[config.mk]
export PLATFORM = ihp-sg13g2
export DESIGN_NAME = bfseq_ctrl
export DESIGN_NICKNAME = d
export VERILOG_FILES = /design/src/rtl/bfseq_pkg.sv /design/src/rtl/bfseq_decode.sv /design/src/rtl/bfseq_ctrl.sv
export SDC_FILE = /design/constraint.sdc
export NUM_CORES = 1
export LEC_CHECK = 0
export ABC_AREA = 1
export ABC_CLOCK_PERIOD_IN_PS = 2200
export BUFFER_PORTS_ARGS = -buffer_cell sg13g2_buf_2
export CAP_MARGIN = 40
export CORE_UTILIZATION = 45
export DETAILED_ROUTE_END_ITERATION = 7
export PLACE_DENSITY = 0.72
export SLEW_MARGIN = 20
export SYNTH_ARGS = -nofsm -noshare
export SYNTH_HDL_FRONTEND = slang
export SYNTH_HIERARCHICAL = 1
export SYNTH_SLANG_ARGS = --single-unit
[constraint.sdc]
create_clock -name clk -period 2.2 [get_ports clk]
set_input_delay 0.11 -clock clk [delete_from_list [all_inputs] [get_ports clk]]
set_output_delay 0.11 -clock clk [all_outputs]
set_load 0.01 [all_outputs]
[src/rtl/bfseq_pkg.sv]
// Shared constants and types for the butterfly microcode sequencer.
package bfseq_pkg;

  localparam logic [3:0] OP_NOP    = 4'h0;
  localparam logic [3:0] OP_HALT   = 4'hF;
  localparam logic [3:0] FIRST_GPR = 4'd3;

  localparam logic [2:0] ST_IDLE  = 3'd0;
  localparam logic [2:0] ST_FETCH = 3'd1;
  localparam logic [2:0] ST_ISSUE = 3'd2;
  localparam logic [2:0] ST_EXEC  = 3'd3;
  localparam logic [2:0] ST_WB    = 3'd4;
  localparam logic [2:0] ST_DONE  = 3'd5;

  typedef struct packed {
    logic [3:0] op;
    logic [3:0] src_a;
    logic [3:0] src_b;
    logic [3:0] dest;
  } slot_t;

  function automatic logic is_alu_op(input logic [3:0] op);
    return (op != OP_NOP) && (op != OP_HALT);
  endfunction

endpackage

[src/rtl/bfseq_decode.sv]
// Combinational instruction decode: slot split, write enables and illegal-program detection.
module bfseq_decode
  import bfseq_pkg::*;
(
  input  logic [31:0] instr,
  output logic [3:0]  op1,
  output logic [3:0]  op2,
  output logic [3:0]  src1a,
  output logic [3:0]  src1b,
  output logic [3:0]  src2a,
  output logic [3:0]  src2b,
  output logic [3:0]  dest1,
  output logic [3:0]  dest2,
  output logic        halt,
  output logic        we1,
  output logic        we2,
  output logic        illegal
);

  slot_t s1, s2;
  logic  alu1, alu2, halt2, bad1, bad2, same_dest, raw;

  // A slot-1 HALT turns the whole instruction into a stop; slot 2 is then ignored.
  always_comb begin
    s1        = slot_t'(instr[31:16]);
    s2        = slot_t'(instr[15:0]);
    halt      = (s1.op == OP_HALT);
    alu1      = !halt && is_alu_op(s1.op);
    alu2      = !halt && is_alu_op(s2.op);
    halt2     = !halt && (s2.op == OP_HALT);
    bad1      = alu1 && (s1.dest < FIRST_GPR);
    bad2      = alu2 && (s2.dest < FIRST_GPR);
    same_dest = alu1 && alu2 && (s1.dest == s2.dest);
    raw       = alu1 && alu2 && ((s2.src_a == s1.dest) || (s2.src_b == s1.dest));
    we1       = alu1 && !bad1;
    we2       = alu2 && !bad2 && !same_dest;
    illegal   = bad1 || bad2 || same_dest || raw || halt2;
    op1       = alu1 ? s1.op : OP_NOP;
    op2       = alu2 ? s2.op : OP_NOP;
    src1a     = s1.src_a;
    src1b     = s1.src_b;
    src2a     = s2.src_a;
    src2b     = s2.src_b;
    dest1     = s1.dest;
    dest2     = s2.dest;
  end

endmodule

[src/rtl/bfseq_ctrl.sv]
// bfseq_ctrl: microcode sequencer driving the butterfly dual-port register file.
// Define BFSEQ_CYCLE_CNT_EN to add the saturating busy-cycle counter output 'cycles'.
module bfseq_ctrl
  import bfseq_pkg::*;
#(
  parameter int  N          = 8,
  parameter int  PROG_DEPTH = 32,
  parameter int  ALU_LAT    = 1,
  localparam int AW         = $clog2(PROG_DEPTH)
) (
  input  logic          clk,
  input  logic          rst_n,
  input  logic          start,
  output logic          busy,
  output logic          done,
  output logic          err,
  output logic [AW-1:0] imem_addr,
  input  logic [31:0]   imem_data,
  output logic [3:0]    R1addr1,
  output logic [3:0]    R1addr2,
  output logic [3:0]    R1addr3,
  output logic [3:0]    R2addr1,
  output logic [3:0]    R2addr2,
  output logic [3:0]    R2addr3,
  output logic [3:0]    op1,
  output logic [3:0]    op2,
  output logic          w1,
  output logic          w2
`ifdef BFSEQ_CYCLE_CNT_EN
  ,
  output logic [15:0]   cycles
`endif
);

  localparam int unsigned   LW       = $clog2(ALU_LAT + 1);
  localparam logic [LW-1:0] LAT_LAST = LW'(ALU_LAT - 1);
  localparam logic [AW-1:0] PC_LAST  = AW'(PROG_DEPTH - 1);

  if (N < 1 || ALU_LAT < 1 || PROG_DEPTH < 2) begin : g_bad_params
    $error("bfseq_ctrl: N, ALU_LAT must be >= 1 and PROG_DEPTH >= 2");
  end

  logic [2:0]    state;
  logic [AW-1:0] pc;
  logic [31:0]   ir;
  logic [LW-1:0] lat_cnt;
  logic [31:0]   cur_instr;
  logic [3:0]    d_op1, d_op2, d_s1a, d_s1b, d_s2a, d_s2b, d_d1, d_d2;
  logic          d_halt, d_we1, d_we2, d_illegal;
  logic          active;

  // During ISSUE the ROM word is decoded directly so sources appear that cycle.
  assign cur_instr = (state == ST_ISSUE) ? imem_data : ir;

  bfseq_decode u_decode (
    .instr   (cur_instr),
    .op1     (d_op1),
    .op2     (d_op2),
    .src1a   (d_s1a),
    .src1b   (d_s1b),
    .src2a   (d_s2a),
    .src2b   (d_s2b),
    .dest1   (d_d1),
    .dest2   (d_d2),
    .halt    (d_halt),
    .we1     (d_we1),
    .we2     (d_we2),
    .illegal (d_illegal)
  );

  always_ff @(posedge clk or negedge rst_n) begin
    if (!rst_n) begin
      state   <= ST_IDLE;
      pc      <= '0;
      ir      <= '0;
      lat_cnt <= '0;
      err     <= 1'b0;
    end else begin
      case (state)
        ST_IDLE: if (start) begin
          state <= ST_FETCH;
          pc    <= '0;
          err   <= 1'b0;
        end
        ST_FETCH: state <= ST_ISSUE;
        ST_ISSUE: begin
          ir      <= imem_data;
          lat_cnt <= '0;
          if (d_illegal) err <= 1'b1;
          state   <= d_halt ? ST_DONE : ST_EXEC;
        end
        ST_EXEC: begin
          if (lat_cnt == LAT_LAST) state <= ST_WB;
          else lat_cnt <= lat_cnt + LW'(1);
        end
        // The last ROM word finishes the program instead of wrapping pc.
        ST_WB: begin
          if (pc == PC_LAST) begin
            state <= ST_DONE;
          end else begin
            pc    <= pc + AW'(1);
            state <= ST_FETCH;
          end
        end
        ST_DONE: state <= ST_IDLE;
        default: state <= ST_IDLE;
      endcase
    end
  end

  assign active    = (state == ST_ISSUE) || (state == ST_EXEC) || (state == ST_WB);
  assign busy      = (state == ST_FETCH) || active;
  assign done      = (state == ST_DONE);
  assign imem_addr = pc;

  always_comb begin
    R1addr1 = '0;
    R1addr2 = '0;
    R1addr3 = '0;
    R2addr1 = '0;
    R2addr2 = '0;
    R2addr3 = '0;
    op1     = '0;
    op2     = '0;
    w1      = 1'b0;
    w2      = 1'b0;
    if (active) begin
      R1addr1 = d_s1a;
      R1addr2 = d_s1b;
      R2addr1 = d_s2a;
      R2addr2 = d_s2b;
      op1     = d_op1;
      op2     = d_op2;
    end
    if (state == ST_WB) begin
      R1addr3 = d_d1;
      R2addr3 = d_d2;
      w1      = d_we1;
      w2      = d_we2;
    end
  end

`ifdef BFSEQ_CYCLE_CNT_EN
  always_ff @(posedge clk or negedge rst_n) begin
    if (!rst_n) cycles <= '0;
    else if (state == ST_IDLE && start) cycles <= '0;
    else if (busy && cycles != 16'hFFFF) cycles <= cycles + 16'd1;
  end
`endif

endmodule
==> results.toml, run 1 <==
[clock_network]
cts_resized = 0
cts_buffers = 9
holdBufCountCts = 0
cts.sinks = 41
insertion_delay_ns = 0.23
cts_tree = "built"
htree_levels = 3
clk_pin_slew_ns = 0.04
clk_path_buf_depth = 2
postCtsSetupBuffers = 0
cts_root_buf = "buf_4"

[timing]
setup_ws_ns = 0.305
finalClockSkew_ns = 0.00362
rsz0062_at_grt = "no"
setup_viol_count_final = 0
tightest_slew_ns = 0.353
slew_headroom_pct = 85.9
final-max-slew-violation-count = 0
drv_fanout = 0
final-hold-violation-count = 0
fmax_mhz = 528
fin_setup_tns_ns = 0
min_period_over_period_pct = 86.1
min_period_ns = 1.90

[synth]
synth_nets = 279
synthCells = 244
synth_ff_type = "dfrbpq_1"
synth_top_cell_by_area = "dfrbpq_1"
synth_commonest_cells = "41 x dfrbpq_1, 41 x nor2b_1, 29 x mux2_1"
netlist-cell-type-count = 25
yosys-top-cells-area = "dfrbpq_1 49%, mux2_1 13%, nor2b_1 9.0%"
synth-seq-cells = 41
synth.avg_cell_area_um2 = 16.9
synth.yosys.seq_area_share_pct = 48.6
syn_area_mm2 = 0.00413
ys_warn_count = 4
netlist.area_leader.share_pct = 48.6

[outcome]
status = "complete, no violations"

[global_route]
antenna_found_initial = 0
grt_overflow = 0
grt_pass1_wl_mm = 12.3
grt_usage_pct = 6.46
grt_max_degree = 9
grt_pass1_vias = 1934

[floorplan]
io_pins = 77
die_h_um = 131
tap_cells = 0
row_count = 24
die_w_um = 131
coreArea_mm2 = 0.00867
dieArea_mm2 = 0.0171
initial_core_util_pct = 47.7

[detailed_routing]
remaining_drc_errors = 0
post_drt_wl_per_cell_um = 24.4
routed_wirelength_mm = 7.81
drt-metal2-wl_mm = 4.13
first_iter_violations = 79
postRouteAntennaNets = 0
metal3_length_mm = 3.63
firstDrtPassIters = 4
vias = 1697
metal4_length_um = 51
routed_via_density = 5.30

[setup_path]
cp-start-kind = "flip-flop"
critical_path_arrival_ns = 1.79
end_kind = "output port"
critPathMaxFanout = 8
critPathKind = "flip-flop to output port"
required_ns = 2.09

[final_layout]
drive_gt1_share_pct = 31.9
num_antenna_cells = 0
areaGrowthSynthToFinish_pct = 16.6
n_fill_cell = 503
fin_nets = 350

[placed_design]
gp_congestion = 0.509
place_ws_ns = 0.491
portBuffers = 76
hpwl_mm = 6.33

[power_and_ir_drop]
peakVddDrop_uv = 11100
leakage_nw = 264
power_density_mw_per_mm2 = 749

[worst_hold_path]
hp-class = "primary input to flip-flop"

[job]
maxCapViolCount = 0
==> layout make-up <==
type	instances	area [um^2]	area share, %
inverter	18	111	2.30
timing repair buffer	90	802	16.6
multi-input combinational	155	1730	35.9
sequential	41	2010	41.7
clock buffer	9	131	2.71
clock inverter	7	38.1	0.791
==> logic make-up after synthesis <==
kind of cell	synth area share [%]
buf+inv	9.53
simple gates	21.3
flops	48.6
compound gates	2.20
xor+xnor	4.22
mux	14.2
==> path summary, 6_finish.rpt <==
check | start | to | slack [ns] | depth (start not counted)
max | state[1]$_DFFE_PN0P_ | w2 | 0.30 | 13
min | start | state[0]$_DFFE_PN0P_ | 0.07 | 3
max reg2reg | state[1]$_DFFE_PN0P_ | err$_DFFE_PN0P_ | 0.46 | 16
min reg2reg | imem_addr[4]$_DFFE_PN0P_ | imem_addr[4]$_DFFE_PN0P_ | 0.31 | 2
max in group asynchronous | rst_n | ir[10]$_DFF_PN0_ | 1.59 | 3
min in group asynchronous | rst_n | state[0]$_DFFE_PN0P_ | 0.12 | 1
==> through the flow <==
| stage | cells | total power, mW | util, % | cell area [um^2] | hold WS (ns) |
|---|---|---|---|---|---|
| after global placement | 304 | 3.29 | 53.7 | 4650 | 0.298 |
| after detailed placement | 304 | 3.30 | 53.7 | 4650 | 0.302 |
| after global routing | 320 | 3.86 | 55.6 | 4820 | 0.0520 |
| final | 320 | 3.61 | 55.6 | 4820 | 0.0750 |
| after CTS | 320 | 3.65 | 55.6 | 4820 | 0.0654 |
| after floorplan | 244 | 2.97 | - | 4130 | 0.207 |
==> worst max-delay path: stages, from the launching register on <==
cell	delay (ns)
dfrbpq_1	0.22
inv_4	0.04
nor2_2	0.08
inv_2	0.04
nor2_2	0.18
buf_4	0.18
mux2_1	0.24
xor2_1	0.13
nor2_1	0.08
nand2_1	0.07
nor2_1	0.08
nor3_1	0.05
nor2b_1	0.07
buf_2	0.09
==> per-layer routing <==
layer	GRT usage [%]	share of wire [%]
Metal5	0	0
Metal2	15.5	53
Metal3	10.9	46
Metal4	0	0.65
==> flip-flops by register name, indices dropped and copies added (netlist names) <==
name / count
state: 3
err: 1
imem_addr: 5
ir: 32
==> where the power goes <==
group | switching [mW] | internal [mW]
Clock | 0.179 | 0.160
Sequential | 0.0672 | 1.48
Combinational | 0.820 | 0.898
==> layout by cell type, fill, tap and decap left out, types with 2 or more instances in the layout <==
cell and n:
dfrbpq_1 41, nor4_1 2, o21ai_1 6, inv_2 4, nand2b_1 2, buf_1 11, nand3_1 10, inv_1 20
mux2_1 29, nor2_1 15, a21oi_1 4, buf_4 10, nor3_1 2, nor2_2 4, buf_2 78, nand2_1 21
xor2_1 12, nor2b_1 41, mux2_2 3
No activity file was read; power rests on OpenSTA's default activity.
==> run 2: changes to the inputs <==
- BUFFER_PORTS_ARGS: -buffer_cell sg13g2_buf_2 -> not set
- CTS_CLUSTER_DIAMETER: not set -> 200
- DONT_BUFFER_PORTS: not set -> 1
- PLACE_DENSITY: 0.72 -> not set
- SYNTH_HIERARCHICAL: 1 -> not set
==> run 2 against run 1 <==
Net effect: worst setup slack got worse by 0.089 ns; sequential cell count unchanged; core utilization shrank 6.6 points; wire length increased by 11%; clock skew is 0.0017 ns higher; combinational power is 16% lower; sequential power about the same; via count rose by 14%; final area fell by 7.6%; the run now ends with max-fanout violations unresolved; critical path type unchanged; clock-buffer cell count is the same; global-route usage is 0.72 points higher; largest power group is now sequential cells.
==> results.toml, run 2 <==
[outcome]
status = "finished, violations left"
violations = "max-fanout violations"

[synth]
yosysMostFrequentCell = "nand2_1"
synth-seq-cells = 41
yosys-top-cells-area = "dfrbpq_1 48%, nand2_1 11%, nor2_1 7.5%"
netlist-cell-type-count = 26
synth_nets = 337
synth.avg_cell_area_um2 = 13.9
netlist.area_leader.share_pct = 48.0
synthCells = 302
ys_warn_count = 1
syn_area_mm2 = 0.00419
synth_commonest_cells = "65 x nand2_1, 43 x nor2_1, 41 x dfrbpq_1"
synth_ff_type = "dfrbpq_1"
synth_top_cell_by_area = "dfrbpq_1"
synth.yosys.seq_area_share_pct = 48.0

[final_layout]
largest_register_ffs = 32
num_antenna_cells = 0
drive_gt1_share_pct = 4.22
regMostFlops = "ir"
n_fill_cell = 561
final_common_cell = "nand2_1"
areaGrowthSynthToFinish_pct = 6.33
fin_nets = 362
final_cell_area_mm2 = 0.00445
final_cell_mix = "65 x nand2_1, 46 x inv_1, 43 x nor2_1"

[floorplan]
io_pins = 77
die_w_um = 131
tap_cells = 0
die_h_um = 131
dieArea_mm2 = 0.0173
initial_core_util_pct = 46.1
coreArea_mm2 = 0.00907
row_count = 25

[detailed_routing]
firstDrtPassIters = 4
post_drt_wl_per_cell_um = 26.1
postRouteAntennaNets = 0
remaining_drc_errors = 0
routed_wirelength_mm = 8.67
routed_via_density = 5.80
vias = 1927
first_iter_violations = 120

[timing]
setup_ws_ns = 0.216
fin_setup_tns_ns = 0
fmax_mhz = 504
drv_fanout = 1
min_period_over_period_pct = 90.2
finalClockSkew_ns = 0.00531
setup_viol_count_final = 0
rsz0062_at_grt = "no"
slew_headroom_pct = 74.2
final-hold-violation-count = 0
tightest_slew_ns = 0.647
min_period_ns = 1.98
final-max-slew-violation-count = 0

[clock_network]
cts_resized = 0
htree_levels = 3
cts_buffers = 9
cts.sinks = 41
clk_pin_slew_ns = 0.05
cts_tree = "built"
clk_path_buf_depth = 2
cts_root_buf = "buf_4"
insertion_delay_ns = 0.22

[setup_path]
end_kind = "output port"
critPathKind = "flip-flop to output port"
critical_path_arrival_ns = 1.87
cp-start-kind = "flip-flop"
critPathMaxFanout = 8
required_ns = 2.09

[global_route]
grt_pass1_wl_mm = 13.5
grt_overflow = 0
grt_max_degree = 27
grt_usage_pct = 7.18
antenna_found_initial = 0
grt_pass1_vias = 2000

[power_and_ir_drop]
power_density_mw_per_mm2 = 751
leakage_nw = 303
peakVddDrop_uv = 6590
total_power_mw = 3.34

[placed_design]
place_ws_ns = 0.483
portBuffers = 0
post_dp_cell_area_mm2 = 0.00416
hpwl_mm = 6.64
gp_congestion = 0.515

[job]
maxCapViolCount = 0

[worst_hold_path]
hp-class = "primary input to flip-flop"
==> run 2: critical path, stage by stage, from the launching register on <==
cell and delay (ns):
dfrbpq_1 0.23, buf_1 0.17, nand2_2 0.14, buf_1 0.16, buf_1 0.16, o21ai_1 0.23, nor4_1 0.12, nand3b_1 0.14
nand2b_1 0.15, nor2_1 0.15
==> run 2: area by class of cell <==
cell class	instances	area [um^2]	share of cell area (%)
flip-flops and latches	41	2010	45.1
clock buffers	9	131	2.94
multi-input cells	210	1820	40.8
repair buffers	25	236	5.30
inverters	40	220	4.93
clock inverters	7	38.1	0.856
==> run 2: worst paths after layout <==
kind                                       endpoint                  from  slack [ns]  cells after the start
setup / recovery                             op2[1]  state[1]$_DFFE_PN0P_        0.22                      9
max in group asynchronous  imem_addr[4]$_DFFE_PN0P_                 rst_n        1.23                      1
hold reg to reg                     ir[6]$_DFF_PN0_       ir[6]$_DFF_PN0_        0.32                      2
min in group asynchronous          ir[22]$_DFF_PN0_                 rst_n        0.37                      1
hold / removal                     ir[18]$_DFF_PN0_         imem_data[18]        0.01                      2
setup reg to reg                    err$_DFFE_PN0P_  state[1]$_DFFE_PN0P_        0.49                     16
==> run 2: cells by family (layout without fill, tap and decap cells) <==
logic type      Yosys count  in the layout  synth area share, %
buf+inv                  51             81                 8.58
flops                    41             41                 48.0
xor+xnor                  9              9                 3.12
simple gates            170            170                 33.3
compound gates           31             31                 7.02
==> run 2: power breakdown <==
| part | internal (mW) | total, mW | switching (mW) |
|---|---|---|---|
| combinational | 0.499 | 1.45 | 0.950 |
| clock | 0.160 | 0.336 | 0.176 |
| sequential | 1.47 | 1.56 | 0.0876 |
==> run 2: per-stage QoR <==
step,hold slack [ns],instances,utilization [%]
after floorplan,0.192,302,-
final,0.0138,332,49.1
after detailed placement,0.209,307,45.9
after global routing,0.0107,332,49.1
after CTS,0.00227,328,48.6
after global placement,0.197,307,45.9
==> run 2: routing by layer <==
metal	share of wire, %	routed length (um)	track usage, %
Metal5	0	0	0
Metal4	0.96	83	0
Metal3	44	3850	10.7
Metal2	55	4740	19.1
==> run 2: repair_timing <==
item                                    in CTS  in global routing
hold endpoints to repair                    11                 22
setup buffers                                0                  2
hold buffers                                 5                  1
endpoints found under the setup margin       0                  1
==> run 3: changes to the inputs <==
- CELL_PAD_IN_SITES_DETAIL_PLACEMENT: not set -> 1
- CELL_PAD_IN_SITES_GLOBAL_PLACEMENT: not set -> 2
- CORE_UTILIZATION: 45 -> 37
- GPL_ROUTABILITY_DRIVEN: not set -> 0
- PLACE_DENSITY_LB_ADDON: not set -> 0.1
==> run 3 against run 2 <==
Net effect: the run still ends with max-fanout violations unresolved; core utilization shrank 7.3 points; final cell count grew 1.8%; sequential share of layout area shrank 0.65 points; clock-buffer cell count is the same; worst hold slack gained 0.015 ns; wire length grew 11%; final area grew 1.5%; register-to-register slack lost 0.07 ns; clock power is essentially flat; global-route usage shrank 0.51 points; largest power group unchanged.
==> results.toml, run 3 (synthesized netlist as in run 2, its figures left out) <==
[floorplan]
tap_cells = 0
dieArea_mm2 = 0.0200
row_count = 27
die_h_um = 141
coreArea_mm2 = 0.0108
initial_core_util_pct = 38.7
die_w_um = 141
io_pins = 77

[setup_path]
slowest_stage = "dfrbpq_1"
max_stage_delay_ns = 0.22
path_buf_inv = 3
cp-start-kind = "flip-flop"
reg2reg_slack_ns = 0.42
critical_path_arrival_ns = 1.83
path_cells = "nor2_2, nand2_2, buf_1, buf_1, nand2b_1, o21ai_1, buf_2, nand4_1, nand3b_1, nand2b_1, nor2_1"
r2r_cells = 17
required_ns = 2.09
cp_top_family = "simple AND/OR/NAND/NOR gates"
r2r_end = "err$_DFFE_PN0P_"
startpoint = "state[0]$_DFFE_PN0P_"
end_kind = "output port"
r2r-start = "state[0]$_DFFE_PN0P_"
critPathMaxFanout = 8
critPathKind = "flip-flop to output port"

[clock_network]
cts.sinks = 41
cts_buffers = 9
cts_root_buf = "buf_4"
insertion_delay_ns = 0.22
htree_levels = 3
cts_tree = "built"
clk_path_buf_depth = 2
clk_pin_slew_ns = 0.05

[global_route]
grt_overflow = 0
grtUsagemetal4_pct = 0
globalRoutemetal3Util_pct = 10.6
grt_pass1_vias = 2125
grt_usage_pct = 6.67
grt.metal2_usage_pct = 16.7
busiest_layer = "Metal2"
antenna_found_initial = 0
grt_pass1_wl_mm = 14.5
grt_max_degree = 41

[timing]
min_period_over_period_pct = 88.1
final-max-slew-violation-count = 0
final-hold-violation-count = 0
finalClockSkew_ns = 0.00428
rsz0062_at_grt = "no"
min_period_ns = 1.94
tightest_slew_ns = 0.571
fin_setup_tns_ns = 0
setup_viol_count_final = 0
fmax_mhz = 516
drv_fanout = 2
slew_headroom_pct = 77.2
whs_ns = 0.0287

[final_layout]
final_cell_mix = "65 x nand2_1, 46 x inv_1, 43 x nor2_1"
n_fill_cell = 790
fin_nets = 368
largest_register_ffs = 32
area.sequential_mm2 = 0.00201
drive_gt1_share_pct = 5.33
multi_input_area_mm2 = 0.00184
final_common_cell = "nand2_1"
areaGrowthSynthToFinish_pct = 7.89
num_antenna_cells = 0
regMostFlops = "ir"

[worst_hold_path]
hp-class = "primary input to flip-flop"
holdPathStages = 2
hold_start = "imem_data[9]"
min_to = "ir[9]$_DFF_PN0_"

[outcome]
status = "finished, violations left"
violations = "max-fanout violations"

[placed_design]
portBuffers = 0
hpwl_mm = 7.43

[job]
maxCapViolCount = 0

[detailed_routing]
routed_via_density = 5.66
postRouteAntennaNets = 0
first_iter_violations = 74
post_drt_wl_per_cell_um = 28.5
remaining_drc_errors = 0
firstDrtPassIters = 4
routed_wirelength_mm = 9.62
vias = 1914

[power_and_ir_drop]
power_density_mw_per_mm2 = 760
total_power_mw = 3.43
peakVddDrop_uv = 6080
leakage_nw = 382
run 3: area by class of cell:
cell class	count	area share (%)
flip-flops and latches	41	44.5
multi-input cells	210	40.7
repair buffers	31	6.27
inverters	40	4.86
clock buffers	9	2.89
clock inverters	7	0.844
run 3: per-layer routing:
metal	wire length [um]	vias up
Metal2	5320	866
Metal1	-	1038
Metal4	21	0
Metal3	4270	10
Metal5	0	-
run 3: report_power, final:
group / total [mW] / switching (mW) / internal, mW
combinational: 1.53 / 1.00 / 0.525
sequential: 1.56 / 0.0907 / 1.47
clock: 0.339 / 0.179 / 0.160
total: 3.43 / 1.27 / 2.16
run 3: worst max-delay path by stage:
stage,to,slack (ns),cells past startpoint
finish,op2[3],0.26,11
global route,op2[2],0.03,9
CTS,op2[3],0.08,10
detailed placement,op2[3],0.35,10
global placement,op2[3],0.41,10
floorplan,op2[0],0.88,10
run 3: metrics by stage:
| step | cells | util [%] | setup WS [ns] | area (um^2) |
|---|---|---|---|---|
| 2_1_floorplan | 302 | - | 0.876 | 4190 |
| 3_3_place_gp | 308 | 38.5 | 0.410 | 4170 |
| 3_5_place_dp | 308 | 38.5 | 0.347 | 4170 |
| 4_1_cts | 327 | 40.5 | 0.0778 | 4390 |
| 5_1_grt | 338 | 41.7 | 0.0252 | 4520 |
| 6_report | 338 | 41.7 | 0.261 | 4520 |
run 3: what timing repair did:
item / CTS / global route
hold buffers: 3 / 3
setup endpoints to repair: 0 / 9
hold endpoints to repair: 3 / 13
setup buffers: 0 / 8
resized for setup: 0 / 2
